===== src/rtl/sd_cmd_sched_if.sv =====
// Bus bundle for sd_cmd_sched: per-source request slots, the issue/result
// channel to cmd_logic, and the per-source status pulses.
// Handshake: cmd_valid_o rises in ISSUE and holds with stable cmd/arg/rsp_type
// until sampled together with cmd_ready_i on a rising edge; it is never
// withdrawn. result_valid_i and timeout_error_i are unhandshaked one-cycle
// strobes that only count while the scheduler waits for a result.
interface sd_cmd_sched_if #(
  parameter int NumSrc = 2
);
  localparam int SrcW = (NumSrc > 1) ? $clog2(NumSrc) : 1;

  logic [NumSrc-1:0]         req_valid_i;
  logic [NumSrc-1:0][5:0]    req_cmd_i;
  logic [NumSrc-1:0][31:0]   req_arg_i;
  logic [NumSrc-1:0][1:0]    req_rsp_type_i;
  logic [NumSrc-1:0]         req_drop_o;
  logic [NumSrc-1:0]         inhibit_o;
  logic [NumSrc-1:0]         done_o;
  logic [NumSrc-1:0]         aborted_o;
  logic [3:0]                err_o;
  logic [119:0]              rsp_o;
  logic [SrcW-1:0]           rsp_src_o;
  logic [5:0]                cmd_o;
  logic [31:0]               arg_o;
  logic [1:0]                rsp_type_o;
  logic                      cmd_valid_o;
  logic                      cmd_ready_i;
  logic                      result_valid_i;
  logic [119:0]              rsp_i;
  logic                      end_bit_error_i;
  logic                      crc_error_i;
  logic                      index_error_i;
  logic                      timeout_error_i;
  logic [1:0]                state_dbg;

  modport slave (
    input  req_valid_i, req_cmd_i, req_arg_i, req_rsp_type_i,
    input  cmd_ready_i, result_valid_i, rsp_i,
    input  end_bit_error_i, crc_error_i, index_error_i, timeout_error_i,
    output req_drop_o, inhibit_o, done_o, aborted_o, err_o, rsp_o, rsp_src_o,
    output cmd_o, arg_o, rsp_type_o, cmd_valid_o, state_dbg
  );

  modport master (
    output req_valid_i, req_cmd_i, req_arg_i, req_rsp_type_i,
    output cmd_ready_i, result_valid_i, rsp_i,
    output end_bit_error_i, crc_error_i, index_error_i, timeout_error_i,
    input  req_drop_o, inhibit_o, done_o, aborted_o, err_o, rsp_o, rsp_src_o,
    input  cmd_o, arg_o, rsp_type_o, cmd_valid_o, state_dbg
  );
endinterface


===== src/rtl/sd_cmd_sched.sv =====
// Multi-source SD command scheduler: per-source request slots, fixed
// priority issue (index 0 first), result routing and abort-on-failure.
// Optional macro SDHCI_CMD_RETRY_EN: a lone CRC error re-issues the same
// command up to MaxRetries times before it is reported as a failure.
module sd_cmd_sched #(
  parameter int NumSrc     = 2,
  parameter int MaxRetries = 2
) (
  input  logic           clk_i,
  input  logic           rst_ni,
  sd_cmd_sched_if.slave  bus
);
  localparam int SrcW = (NumSrc > 1) ? $clog2(NumSrc) : 1;

  typedef enum logic [1:0] {S_IDLE = 2'd0, S_ISSUE = 2'd1, S_WAIT = 2'd2} state_e;

  if (NumSrc < 1 || NumSrc > 8 || MaxRetries < 0) begin : g_bad_param
    $error("sd_cmd_sched: NumSrc must be 1..8 and MaxRetries >= 0");
  end

  state_e                  state_q, state_d;
  logic [NumSrc-1:0]       pend_q;
  logic [NumSrc-1:0][5:0]  slot_cmd_q;
  logic [NumSrc-1:0][31:0] slot_arg_q;
  logic [NumSrc-1:0][1:0]  slot_typ_q;
  logic [SrcW-1:0]         cur_q;
  logic [5:0]              cmd_q;
  logic [31:0]             arg_q;
  logic [1:0]              typ_q;
  logic [NumSrc-1:0]       done_q, aborted_q, drop_q;
  logic [NumSrc-1:0]       done_d, inhibit;
  logic [3:0]              err_q, errs;
  logic [119:0]            rsp_q;
  logic [SrcW-1:0]         rsp_src_q;
  logic [SrcW-1:0]         pick_idx;
  logic                    any_pend, cpl_q, res, take, finish, fail, retry;

  // Error vector in err_o bit order; a result is any strobe while waiting.
  assign errs     = {bus.end_bit_error_i, bus.crc_error_i, bus.index_error_i, bus.timeout_error_i};
  assign res      = (state_q == S_WAIT) && (bus.result_valid_i || bus.timeout_error_i);
  assign any_pend = |pend_q;
  // A completion pulse is in flight; holding IDLE one extra cycle keeps the
  // status pulse and the next issue apart.
  assign cpl_q    = |done_q;
  assign take     = (state_q == S_IDLE) && any_pend && !cpl_q;
  assign finish   = res && !retry;
  assign fail     = finish && (|errs);

`ifdef SDHCI_CMD_RETRY_EN
  localparam int RetryW = (MaxRetries < 1) ? 1 : $clog2(MaxRetries + 1);
  logic [RetryW-1:0] retry_q;

  assign retry = res && (errs == 4'b0100) && (retry_q < RetryW'(MaxRetries));

  // Attempt counter: cleared when a command is taken, bumped per retry.
  always_ff @(posedge clk_i or negedge rst_ni) begin
    if (!rst_ni)    retry_q <= '0;
    else if (take)  retry_q <= '0;
    else if (retry) retry_q <= retry_q + 1'b1;
  end
`else
  assign retry = 1'b0;
`endif

  // Lowest pending index wins.
  always_comb begin
    pick_idx = '0;
    for (int i = NumSrc - 1; i >= 0; i--) begin
      if (pend_q[i]) pick_idx = SrcW'(i);
    end
  end

  // State register.
  always_ff @(posedge clk_i or negedge rst_ni) begin
    if (!rst_ni) state_q <= S_IDLE;
    else         state_q <= state_d;
  end

  // Next-state logic.
  always_comb begin
    state_d = state_q;
    case (state_q)
      S_IDLE:  if (take) state_d = S_ISSUE;
      S_ISSUE: if (bus.cmd_ready_i) state_d = S_WAIT;
      S_WAIT:  if (res) state_d = retry ? S_ISSUE : S_IDLE;
      default: state_d = S_IDLE;
    endcase
  end

  // Combinational outputs: per-source inhibit and completion one-hot.
  always_comb begin
    inhibit = '0;
    done_d  = '0;
    for (int i = 0; i < NumSrc; i++) begin
      inhibit[i] = pend_q[i] || ((state_q != S_IDLE) && (cur_q == SrcW'(i)));
      done_d[i]  = finish && (cur_q == SrcW'(i));
    end
  end

  // Request slots: load when clear, release on take or on a failure abort.
  // A strobe in the failure cycle lands in a clear slot and survives.
  always_ff @(posedge clk_i or negedge rst_ni) begin
    if (!rst_ni) begin
      pend_q     <= '0;
      slot_cmd_q <= '0;
      slot_arg_q <= '0;
      slot_typ_q <= '0;
    end else begin
      for (int i = 0; i < NumSrc; i++) begin
        if (bus.req_valid_i[i] && !pend_q[i]) begin
          pend_q[i]     <= 1'b1;
          slot_cmd_q[i] <= bus.req_cmd_i[i];
          slot_arg_q[i] <= bus.req_arg_i[i];
          slot_typ_q[i] <= bus.req_rsp_type_i[i];
        end else if ((take && (pick_idx == SrcW'(i))) || fail) begin
          pend_q[i] <= 1'b0;
        end
      end
    end
  end

  // Issue register: the taken slot is copied so the slot can refill while
  // its command is in flight.
  always_ff @(posedge clk_i or negedge rst_ni) begin
    if (!rst_ni) begin
      cur_q <= '0;
      cmd_q <= '0;
      arg_q <= '0;
      typ_q <= '0;
    end else if (take) begin
      cur_q <= pick_idx;
      cmd_q <= slot_cmd_q[pick_idx];
      arg_q <= slot_arg_q[pick_idx];
      typ_q <= slot_typ_q[pick_idx];
    end
  end

  // Status pulses and completion record (response held until the next one).
  always_ff @(posedge clk_i or negedge rst_ni) begin
    if (!rst_ni) begin
      done_q    <= '0;
      aborted_q <= '0;
      drop_q    <= '0;
      err_q     <= '0;
      rsp_q     <= '0;
      rsp_src_q <= '0;
    end else begin
      done_q    <= done_d;
      aborted_q <= fail ? pend_q : '0;
      drop_q    <= bus.req_valid_i & pend_q;
      if (finish) begin
        err_q     <= errs;
        rsp_q     <= bus.rsp_i;
        rsp_src_q <= cur_q;
      end
    end
  end

  assign bus.cmd_valid_o = (state_q == S_ISSUE);
  assign bus.cmd_o       = cmd_q;
  assign bus.arg_o       = arg_q;
  assign bus.rsp_type_o  = typ_q;
  assign bus.inhibit_o   = inhibit;
  assign bus.done_o      = done_q;
  assign bus.aborted_o   = aborted_q;
  assign bus.req_drop_o  = drop_q;
  assign bus.err_o       = err_q;
  assign bus.rsp_o       = rsp_q;
  assign bus.rsp_src_o   = rsp_src_q;
  assign bus.state_dbg   = state_q;
endmodule


===== src/flat_wrapper.sv =====
// flat-port wrapper written by rule: the top's interface ports become plain ports
module sd_cmd_sched_flat 
#(
  parameter int NumSrc     = 2,
  parameter int MaxRetries = 2
)
  (clk_i, rst_ni, bus_req_valid_i, bus_req_cmd_i, bus_req_arg_i, bus_req_rsp_type_i, bus_cmd_ready_i, bus_result_valid_i, bus_rsp_i, bus_end_bit_error_i, bus_crc_error_i, bus_index_error_i, bus_timeout_error_i, bus_req_drop_o, bus_inhibit_o, bus_done_o, bus_aborted_o, bus_err_o, bus_rsp_o, bus_rsp_src_o, bus_cmd_o, bus_arg_o, bus_rsp_type_o, bus_cmd_valid_o, bus_state_dbg);
  sd_cmd_sched_if #(.NumSrc(NumSrc)) bus_i ();
  input  logic clk_i;
  input  logic rst_ni;
  input wire logic [$bits(bus_i.req_valid_i)-1:0] bus_req_valid_i;
  input wire logic [$bits(bus_i.req_cmd_i)-1:0] bus_req_cmd_i;
  input wire logic [$bits(bus_i.req_arg_i)-1:0] bus_req_arg_i;
  input wire logic [$bits(bus_i.req_rsp_type_i)-1:0] bus_req_rsp_type_i;
  input wire logic [$bits(bus_i.cmd_ready_i)-1:0] bus_cmd_ready_i;
  input wire logic [$bits(bus_i.result_valid_i)-1:0] bus_result_valid_i;
  input wire logic [$bits(bus_i.rsp_i)-1:0] bus_rsp_i;
  input wire logic [$bits(bus_i.end_bit_error_i)-1:0] bus_end_bit_error_i;
  input wire logic [$bits(bus_i.crc_error_i)-1:0] bus_crc_error_i;
  input wire logic [$bits(bus_i.index_error_i)-1:0] bus_index_error_i;
  input wire logic [$bits(bus_i.timeout_error_i)-1:0] bus_timeout_error_i;
  output wire logic [$bits(bus_i.req_drop_o)-1:0] bus_req_drop_o;
  output wire logic [$bits(bus_i.inhibit_o)-1:0] bus_inhibit_o;
  output wire logic [$bits(bus_i.done_o)-1:0] bus_done_o;
  output wire logic [$bits(bus_i.aborted_o)-1:0] bus_aborted_o;
  output wire logic [$bits(bus_i.err_o)-1:0] bus_err_o;
  output wire logic [$bits(bus_i.rsp_o)-1:0] bus_rsp_o;
  output wire logic [$bits(bus_i.rsp_src_o)-1:0] bus_rsp_src_o;
  output wire logic [$bits(bus_i.cmd_o)-1:0] bus_cmd_o;
  output wire logic [$bits(bus_i.arg_o)-1:0] bus_arg_o;
  output wire logic [$bits(bus_i.rsp_type_o)-1:0] bus_rsp_type_o;
  output wire logic [$bits(bus_i.cmd_valid_o)-1:0] bus_cmd_valid_o;
  output wire logic [$bits(bus_i.state_dbg)-1:0] bus_state_dbg;
  assign bus_i.req_valid_i = bus_req_valid_i;
  assign bus_i.req_cmd_i = bus_req_cmd_i;
  assign bus_i.req_arg_i = bus_req_arg_i;
  assign bus_i.req_rsp_type_i = bus_req_rsp_type_i;
  assign bus_i.cmd_ready_i = bus_cmd_ready_i;
  assign bus_i.result_valid_i = bus_result_valid_i;
  assign bus_i.rsp_i = bus_rsp_i;
  assign bus_i.end_bit_error_i = bus_end_bit_error_i;
  assign bus_i.crc_error_i = bus_crc_error_i;
  assign bus_i.index_error_i = bus_index_error_i;
  assign bus_i.timeout_error_i = bus_timeout_error_i;
  assign bus_req_drop_o = bus_i.req_drop_o;
  assign bus_inhibit_o = bus_i.inhibit_o;
  assign bus_done_o = bus_i.done_o;
  assign bus_aborted_o = bus_i.aborted_o;
  assign bus_err_o = bus_i.err_o;
  assign bus_rsp_o = bus_i.rsp_o;
  assign bus_rsp_src_o = bus_i.rsp_src_o;
  assign bus_cmd_o = bus_i.cmd_o;
  assign bus_arg_o = bus_i.arg_o;
  assign bus_rsp_type_o = bus_i.rsp_type_o;
  assign bus_cmd_valid_o = bus_i.cmd_valid_o;
  assign bus_state_dbg = bus_i.state_dbg;
  sd_cmd_sched #(.NumSrc(NumSrc), .MaxRetries(MaxRetries)) u_core (.clk_i(clk_i), .rst_ni(rst_ni), .bus(bus_i));
endmodule

===== config.mk =====
export PLATFORM = asap7
export DESIGN_NAME = sd_cmd_sched_flat
export DESIGN_NICKNAME = d
export VERILOG_FILES = /design/src/rtl/sd_cmd_sched_if.sv /design/src/rtl/sd_cmd_sched.sv /design/src/flat_wrapper.sv
export SDC_FILE = /design/constraint.sdc
export NUM_CORES = 1
export LEC_CHECK = 0
export ABC_AREA = 1
export ABC_CLOCK_PERIOD_IN_PS = 820
export BUFFER_PORTS_ARGS = -buffer_cell BUFx2_ASAP7_75t_R
export CELL_PAD_IN_SITES_DETAIL_PLACEMENT = 0
export CELL_PAD_IN_SITES_GLOBAL_PLACEMENT = 1
export CORE_MARGIN = 1.5
export CORE_UTILIZATION = 25
export CORNER = WC
export DETAILED_ROUTE_END_ITERATION = 12
export HOLD_SLACK_MARGIN = 12.0
export PLACE_DENSITY_LB_ADDON = 0.1
export SLEW_MARGIN = 25
export SYNTH_ARGS = -nofsm -noshare
export SYNTH_HDL_FRONTEND = slang
export SYNTH_SLANG_ARGS = --single-unit

===== constraint.sdc =====
# times in ps, capacitances in fF
create_clock -name clk_i -period 820 [get_ports clk_i]
set_clock_uncertainty 5 [all_clocks]
set_input_delay 0 -clock clk_i [delete_from_list [all_inputs] [get_ports clk_i]]
set_output_delay 0 -clock clk_i [all_outputs]
set_load 0.5 [all_outputs]

==> out/metrics.csv, run 1 <==
stage;metric;value;unit
timing;unrepaired setup endpoints after global routing;false;
worst_setup_path;crit start category;flop;
cts;Sink Count;256;
worst_setup_path;Worst R2R End;u_core.bus.rsp_o[29]$_DFFE_PN0P_;
synth;syn avg cell area;0.151;µm²
placed_design;pre-CTS WS;291;ps
worst_setup_path;CP bufs+invs;4;
worst_setup_path;CP max-delay cell;BUFx5;
floorplanning;initial core utilization;25.2;%
global_routing;largest net degree at the start of global routing;74;
worst_setup_path;WP data arrival;673;ps
hold_path;hold-critical path depth;5;
route;Vias/cell;5.51;
synth;Yosys top cell by area;DFFASRHQNx1;
floorplanning;Core Area;690;µm²
worst_setup_path;worst path required time;910;ps
timing;PnR worst setup slack;237;ps
worst_setup_path;R2R setup slack;237;ps
hold_path;hold_sp;bus_req_arg_i[17];
placed_design;Placed Area;217;µm²
cells_and_area;Ant. Diodes;0;
global_routing;first-pass GRT wire length;8010;µm
route;final wirelength;5660;µm
worst_setup_path;worst path cell trace;INVx2, NOR2x2, NAND2x2, BUFx5, NOR2x1, BUFx2, AOI21x1, BUFx2;
route;DRT Pass-1 Iters;4;
timing;Sum Neg Setup Slack;0;ps
timing;Rel. slew slack;34.5;%
timing;final hold viol count;57;
cts;worst-skew pair later-pin latency;127;ps
placed_design;dpl hpwl;3920;µm
job;Max Cap Violations;0;
hold_path;Hold Path Class;in2reg;
route;DR vias;16067;
worst_setup_path;worst r2r src;u_core.bus.state_dbg[0]$_DFFE_PN0P_;
placed_design;GPL Wtd Cong;0.537;
floorplanning;Die Ht;29.4;µm
synth;Yosys cell types;21;
hold_path;Worst Hold Endpoint;u_core.slot_arg_q[17]$_DFFE_PN0P_;
timing;Fmax achieved;1720;MHz
cells_and_area;Net count, final;2872;
run_status;failing checks;hold timing;
pwr;power density cells;5710;mW/mm²
placed_design;PortBufs;385;
cts;clk root buf;BUFx8;
worst_setup_path;critical path's most frequent cell;BUFx2;
cts;TritonCTS clock tree;done;
synth;#FFs+latches synth;256;
cells_and_area;fraction of layout cells with a size suffix above 1;50.6;%
floorplanning;Ports;386;
cells_and_area;synth-to-layout area growth;66.4;%
cts;CTS clk-pin slew, worst paths;23;ps
worst_setup_path;Critical Path Sink Type;flop;
timing;Final setup viols;0;
route;starting DRC count in detailed routing;170;
timing;Hold WS;-23.2;ps
timing;Worst-Margin Slew;209;ps
cts;H-tree lvl count;1;
synth;Netlist Area Pre-Place;174;µm²
global_routing;gr usage total;7.41;%
timing;fin crit share;71.1;%
synth;Synth top area share;55.7;%
cells_and_area;post-route cell area;290;µm²
route;DR WL/cell;1.94;µm
timing;min Tclk post-route;583;ps
cells_and_area;Fillers;3772;
route;DR DRC count;0;
worst_setup_path;Reg2Reg Depth;8;
pwr;Max IR drop VDD;2.30;mV
synth;post-synthesis sequential area ratio;55.7;%
synth;synth warn;1;
worst_setup_path;max incr delay on CP;122;ps
synth;Area contributors post-synth;DFFASRHQNx1 56%, AOI21x1 14%, NOR2x1 8.5%;
synth;Mapped Cells;1150;
worst_setup_path;family with the most delay on the worst path;buffers and inverters;
floorplanning;die width;29.4;µm
global_routing;vias in the first global route;13459;
floorplanning;row cnt;97;
floorplanning;die area;864;µm²
worst_setup_path;Critical Setup Path Class;reg2reg;
worst_setup_path;worst-path fanout max;47;
run_status;status;finished, violations left;
global_routing;GRT Residual Overflow;0;
pwr;Pleak;2990;nW
route;Post-DRT Antenna Nets;0;
cts;clk buf depth;3;
cts;total CTS buffers;18;
timing;Slew Limit Fails;0;
==> cells by family (layout without fill, tap and decap cells) <==
logic type      Yosys count  count (layout)  synth area share [%]
compound gates          333             333                  20.9
buf+inv                 289            1557                  9.54
simple gates            271             271                  13.8
flops                   256             256                  55.7
other cells               1             256                0.0251
==> final cells by class <==
cell class                 count  area, µm²  share of cell area (%)
tie                          256       11.2                    3.87
multi-input combinational    604       60.4                    20.8
sequential                   256       97.0                    33.5
clock buffer                  28       7.35                    2.54
clock inverter                 3      0.262                  0.0906
tap                          243       7.09                    2.45
timing repair buffer        1307       96.7                    33.4
inverter                     219       9.67                    3.34
==> Yosys cell counts <==
cell and n:
INVx1 217, BUFx3 19, BUFx12f 7, NAND2x2 2
AND3x1 41, AND2x2 8, BUFx4f 3, DFFASRHQNx1 256
OAI21x1 44, AO22x1 2, OR3x1 1, BUFx6f 2
BUFx2 39, AOI21x1 204, INVx3 1, INVx2 1
NOR2x2 2, NOR2x1 170, AO21x1 83, NAND2x1 47
TIEHIx1 1
==> worst register-to-register path, stage delays in order (launching register included) <==
cell and delay (ps):
DFFASRHQNx1 120, INVx2 33, NOR2x2 24, NAND2x2 83, BUFx5 130, NOR2x1 65, BUFx2 39, AOI21x1 17
BUFx2 35
==> sequential cells by signal, indices dropped and copies added, names as in the netlist, 2 cells and up <==
register / flops
u_core.bus.cmd_o: 6
u_core.bus.state_dbg: 2
u_core.bus.err_o: 4
u_core.bus.done_o: 2
u_core.pend_q: 2
u_core.slot_arg_q: 64
u_core.slot_cmd_q: 12
u_core.slot_typ_q: 4
u_core.bus.rsp_type_o: 2
u_core.bus.rsp_o: 120
u_core.bus.arg_o: 32
u_core.bus.req_drop_o: 2
u_core.bus.aborted_o: 2
==> per-stage QoR <==
stage	total power, mW	instances	utilization, %
2_1_floorplan	1.03	1405	-
3_3_place_gp	1.21	1986	31.3
3_5_place_dp	1.22	1990	31.4
4_1_cts	1.58	2429	36.8
5_1_grt	1.73	2916	42.0
6_report	1.65	2916	42.0
==> layout by cell type (no fill, tap or decap), types with 8 or more instances in the layout <==
| cell | synthesis | final |
|---|---|---|
| AND3x1 | 41 | 41 |
| AOI21x1 | 204 | 204 |
| NAND2x1 | 47 | 47 |
| INVx1 | 217 | 216 |
| TIEHIx1 | 1 | 256 |
| BUFx8 | 0 | 10 |
| AO21x1 | 83 | 83 |
| BUFx2 | 39 | 1290 |
| NOR2x1 | 170 | 170 |
| AND2x2 | 8 | 8 |
| BUFx16f | 0 | 17 |
| DFFASRHQNx1 | 256 | 256 |
| OAI21x1 | 44 | 44 |
==> how the worst max path moves through the flow <==
stage / from / end / cells past startpoint / slack, ps
after floorplan: u_core.bus.state_dbg[1]$_DFFE_PN0P_ / u_core.bus.arg_o[0]$_DFFE_PN0P_ / 6 / 439
after global placement: u_core.pend_q[1]$_DFFE_PN0P_ / u_core.bus.arg_o[29]$_DFFE_PN0P_ / 5 / 298
after detailed placement: u_core.pend_q[1]$_DFFE_PN0P_ / u_core.bus.arg_o[29]$_DFFE_PN0P_ / 5 / 291
after CTS: u_core.bus.state_dbg[0]$_DFFE_PN0P_ / u_core.bus.rsp_o[31]$_DFFE_PN0P_ / 8 / 247
after global routing: u_core.bus.state_dbg[0]$_DFFE_PN0P_ / u_core.bus.rsp_o[30]$_DFFE_PN0P_ / 8 / 210
final: u_core.bus.state_dbg[0]$_DFFE_PN0P_ / u_core.bus.rsp_o[29]$_DFFE_PN0P_ / 8 / 237
==> per-layer routing <==
layer  GRT usage (%)  wire length (µm)
M7                 0                 0
M6                 0                 0
M5              3.06               326
M4              3.28               499
M3              13.9              2660
M2              16.3              2180
==> power by group <==
| group | switching [mW] | internal [mW] |
|---|---|---|
| clock | 0.111 | 0.147 |
| combinational | 0.401 | 0.405 |
| sequential | 0.0857 | 0.500 |
| total | 0.598 | 1.05 |
==> repair_timing <==
action | in CTS | in global routing
setup buffers | 0 | 0
hold buffers | 408 | 487
setup endpoints to repair | 0 | 0
endpoints found under the hold margin | 284 | 214
Note: power is estimated with default switching activity, not from simulation.
==> run 2: changes to the inputs <==
Settings changed: ABC_CLOCK_PERIOD_IN_PS 820 to 470.
Clock period 820 ps to 470 ps, I/O delays scaled along.
==> run 2 against run 1 <==
The flow still finishes with violations (hold timing); clock power grew 68%; sequential share of layout area shrank 0.13 points; combinational power increased by 76%; global-route usage hardly changed; non-clock buffer count up 9; sequential power is 74% higher; largest power group unchanged; cell area up 0.38%; first-iteration DRC count decreased by 11%.
==> out/metrics.csv, run 2 (synthesis gave the netlist of run 1 again) <==
stage;metric;value;unit;change
run_status;status;finished, violations left;;unchanged
run_status;failing checks;hold timing;;unchanged
worst_setup_path;worst path required time;555;ps;was 910 ps
placed_design;Placed Area;218;µm²;was 217 µm²
timing;unrepaired setup endpoints after global routing;true;;was false
floorplanning;die width;29.4;µm;unchanged
timing;Sum Neg Setup Slack;0;ps;unchanged
route;final wirelength;5650;µm;was 5660 µm
floorplanning;die area;864;µm²;unchanged
worst_setup_path;worst path cell trace;INVx2, NOR2x2, NAND2x2, BUFx6f, BUFx10, NOR2x1, BUFx2, AOI21x1, BUFx2;;was INVx2, NOR2x2, NAND2x2, BUFx5, NOR2x1, BUFx2, AOI21x1, BUFx2
cts;TritonCTS clock tree;done;;unchanged
floorplanning;row cnt;97;;unchanged
worst_setup_path;Critical Setup Path Class;reg2reg;;unchanged
worst_setup_path;crit start category;flop;;unchanged
worst_setup_path;worst-path fanout max;32;;was 47
route;DR WL/cell;1.93;µm;was 1.94 µm
cells_and_area;Ant. Diodes;0;;unchanged
cells_and_area;Non-Filler Instances;2925;;was 2916
global_routing;gr usage total;7.37;%;was 7.41%
cts;worst-skew pair later-pin latency;130;ps;was 127 ps
pwr;power density cells;9880;mW/mm²;was 5710 mW/mm²
timing;Worst-Margin Slew;176;ps;was 209 ps
pwr;Pleak;3020;nW;was 2990 nW
cells_and_area;area of the multi-input gates;60.4;µm²;unchanged
route;Post-DRT Antenna Nets;0;;unchanged
placed_design;placed cell count;1998;;was 1990
cells_and_area;Net count, final;2881;;was 2872
floorplanning;Die Ht;29.4;µm;unchanged
cts;Sink Count;256;;unchanged
timing;Slew Limit Fails;0;;unchanged
timing;fin crit share;96.5;%;was 71.1%
cells_and_area;synth-to-layout area growth;67.0;%;was 66.4%
timing;final hold viol count;82;;was 57
cells_and_area;post-route cell area;291;µm²;was 290 µm²
route;WL M2;2110;µm;was 2180 µm
worst_setup_path;WP data arrival;538;ps;was 673 ps
floorplanning;Ports;386;;unchanged
global_routing;first-pass GRT wire length;7930;µm;was 8010 µm
placed_design;PortBufs;385;;unchanged
route;DR WL M3;2700;µm;was 2660 µm
worst_setup_path;max incr delay on CP;109;ps;was 122 ps
floorplanning;Core Area;690;µm²;unchanged
timing;Rel. slew slack;45.1;%;was 34.5%
route;Vias/cell;5.49;;was 5.51
worst_setup_path;R2R setup slack;17;ps;was 237 ps
route;DRT Pass-1 Iters;4;;unchanged
pwr;Max IR drop VDD;3.11;mV;was 2.30 mV
global_routing;vias in the first global route;13411;;was 13459
global_routing;largest net degree at the start of global routing;59;;was 74
route;M4 wire length;480;µm;was 499 µm
cts;total CTS buffers;18;;unchanged
cts;H-tree lvl count;1;;unchanged
route;starting DRC count in detailed routing;151;;was 170
worst_setup_path;CP bufs+invs;5;;was 4
timing;Hold WS;-65.8;ps;was -23.2 ps
cells_and_area;most common cell after layout, fill and taps aside;BUFx2;;unchanged
placed_design;dpl hpwl;3910;µm;was 3920 µm
cells_and_area;max reg flops;120;;unchanged
cts;clk buf depth;3;;unchanged
hold_path;Hold Path Class;in2reg;;unchanged
floorplanning;initial core utilization;25.2;%;unchanged
worst_setup_path;critical path's most frequent cell;BUFx2;;unchanged
cells_and_area;register area;97.0;µm²;unchanged
worst_setup_path;Critical Path Sink Type;flop;;unchanged
job;Max Cap Violations;0;;unchanged
route;DR DRC count;0;;unchanged
global_routing;GRT Residual Overflow;0;;unchanged
worst_setup_path;CP max-delay cell;DFFASRHQNx1;;was BUFx5
cells_and_area;Fillers;3766;;was 3772
cells_and_area;most frequent cells in the layout;1290 x BUFx2, 256 x DFFASRHQNx1, 256 x TIEHIx1;;unchanged
timing;min Tclk post-route;453;ps;was 583 ps
placed_design;GPL Wtd Cong;0.532;;was 0.537
worst_setup_path;family with the most delay on the worst path;buffers and inverters;;unchanged
cts;clk root buf;BUFx8;;unchanged
route;DR vias;16066;;was 16067
cts;CTS clk-pin slew, worst paths;23;ps;about the same
timing;Fmax achieved;2210;MHz;was 1720 MHz
timing;Final setup viols;0;;unchanged
cells_and_area;fraction of layout cells with a size suffix above 1;50.8;%;was 50.6%
-- run 2: area by class of cell --
type	instances	share of cell area [%]
Tie cell	256	3.85
Clock inverter	5	0.246
Tap cell	243	2.44
Sequential cell	256	33.4
Inverter	219	3.32
Timing Repair Buffer	1316	33.7
Multi-Input combinational cell	604	20.8
Clock buffer	26	2.30
-- run 2: timing repair --
item | 4_1_cts | 5_1_grt
hold buffers | 408 | 488
setup buffers | 0 | 0
endpoints found under the setup margin | 0 | 49
endpoints found under the hold margin | 470 | 212
-- run 2: through the flow --
stage / utilization [%] / hold slack, ps / total power [mW] / setup WS [ps]
detailed placement: 31.5 / 18.3 / 2.14 / 58.1
CTS: 36.9 / -111 / 2.74 / 6.10
global placement: 31.5 / 18.3 / 2.14 / 55.4
finish: 42.1 / -65.8 / 2.87 / 16.6
global route: 42.1 / -74.4 / 3.02 / -0.336
floorplan: - / -33.2 / 1.80 / 89.1
-- run 2: worst min-delay path: cells and delay by family --
kind                   cells  cell delay, ps
AO/OA/AOI/OAI              1              31
buffers and inverters      2              47
AND/OR/NAND/NOR            1              13
-- run 2: worst paths after layout --
kind,startpoint,end,cells after the start
min in group asynchronous,rst_ni,u_core.bus.rsp_o[32]$_DFFE_PN0P_,6
worst max-delay path,u_core.bus.state_dbg[0]$_DFFE_PN0P_,u_core.bus.rsp_o[14]$_DFFE_PN0P_,9
worst min-delay path,bus_result_valid_i,u_core.bus.state_dbg[1]$_DFFE_PN0P_,4
max in group asynchronous,rst_ni,u_core.bus.rsp_o[19]$_DFFE_PN0P_,7
worst max register to register,u_core.bus.state_dbg[0]$_DFFE_PN0P_,u_core.bus.rsp_o[14]$_DFFE_PN0P_,9
worst min register to register,u_core.bus.rsp_o[47]$_DFFE_PN0P_,u_core.bus.rsp_o[47]$_DFFE_PN0P_,1
-- run 2: per-layer routing --
layer  track usage (%)  share of wire, %  up-vias
M1                   -                 -     6332
M2                15.6                37     8745
M3                14.3                48      708
M4                3.32               8.5      281
M5                3.02               6.4        0
M6                   0                 0        0
M7                   0                 0        -
-- run 2: where the power goes --
part | switching, mW | total, mW | internal [mW]
clock network | 0.196 | 0.433 | 0.237
logic | 0.703 | 1.42 | 0.714
registers | 0.146 | 1.02 | 0.873
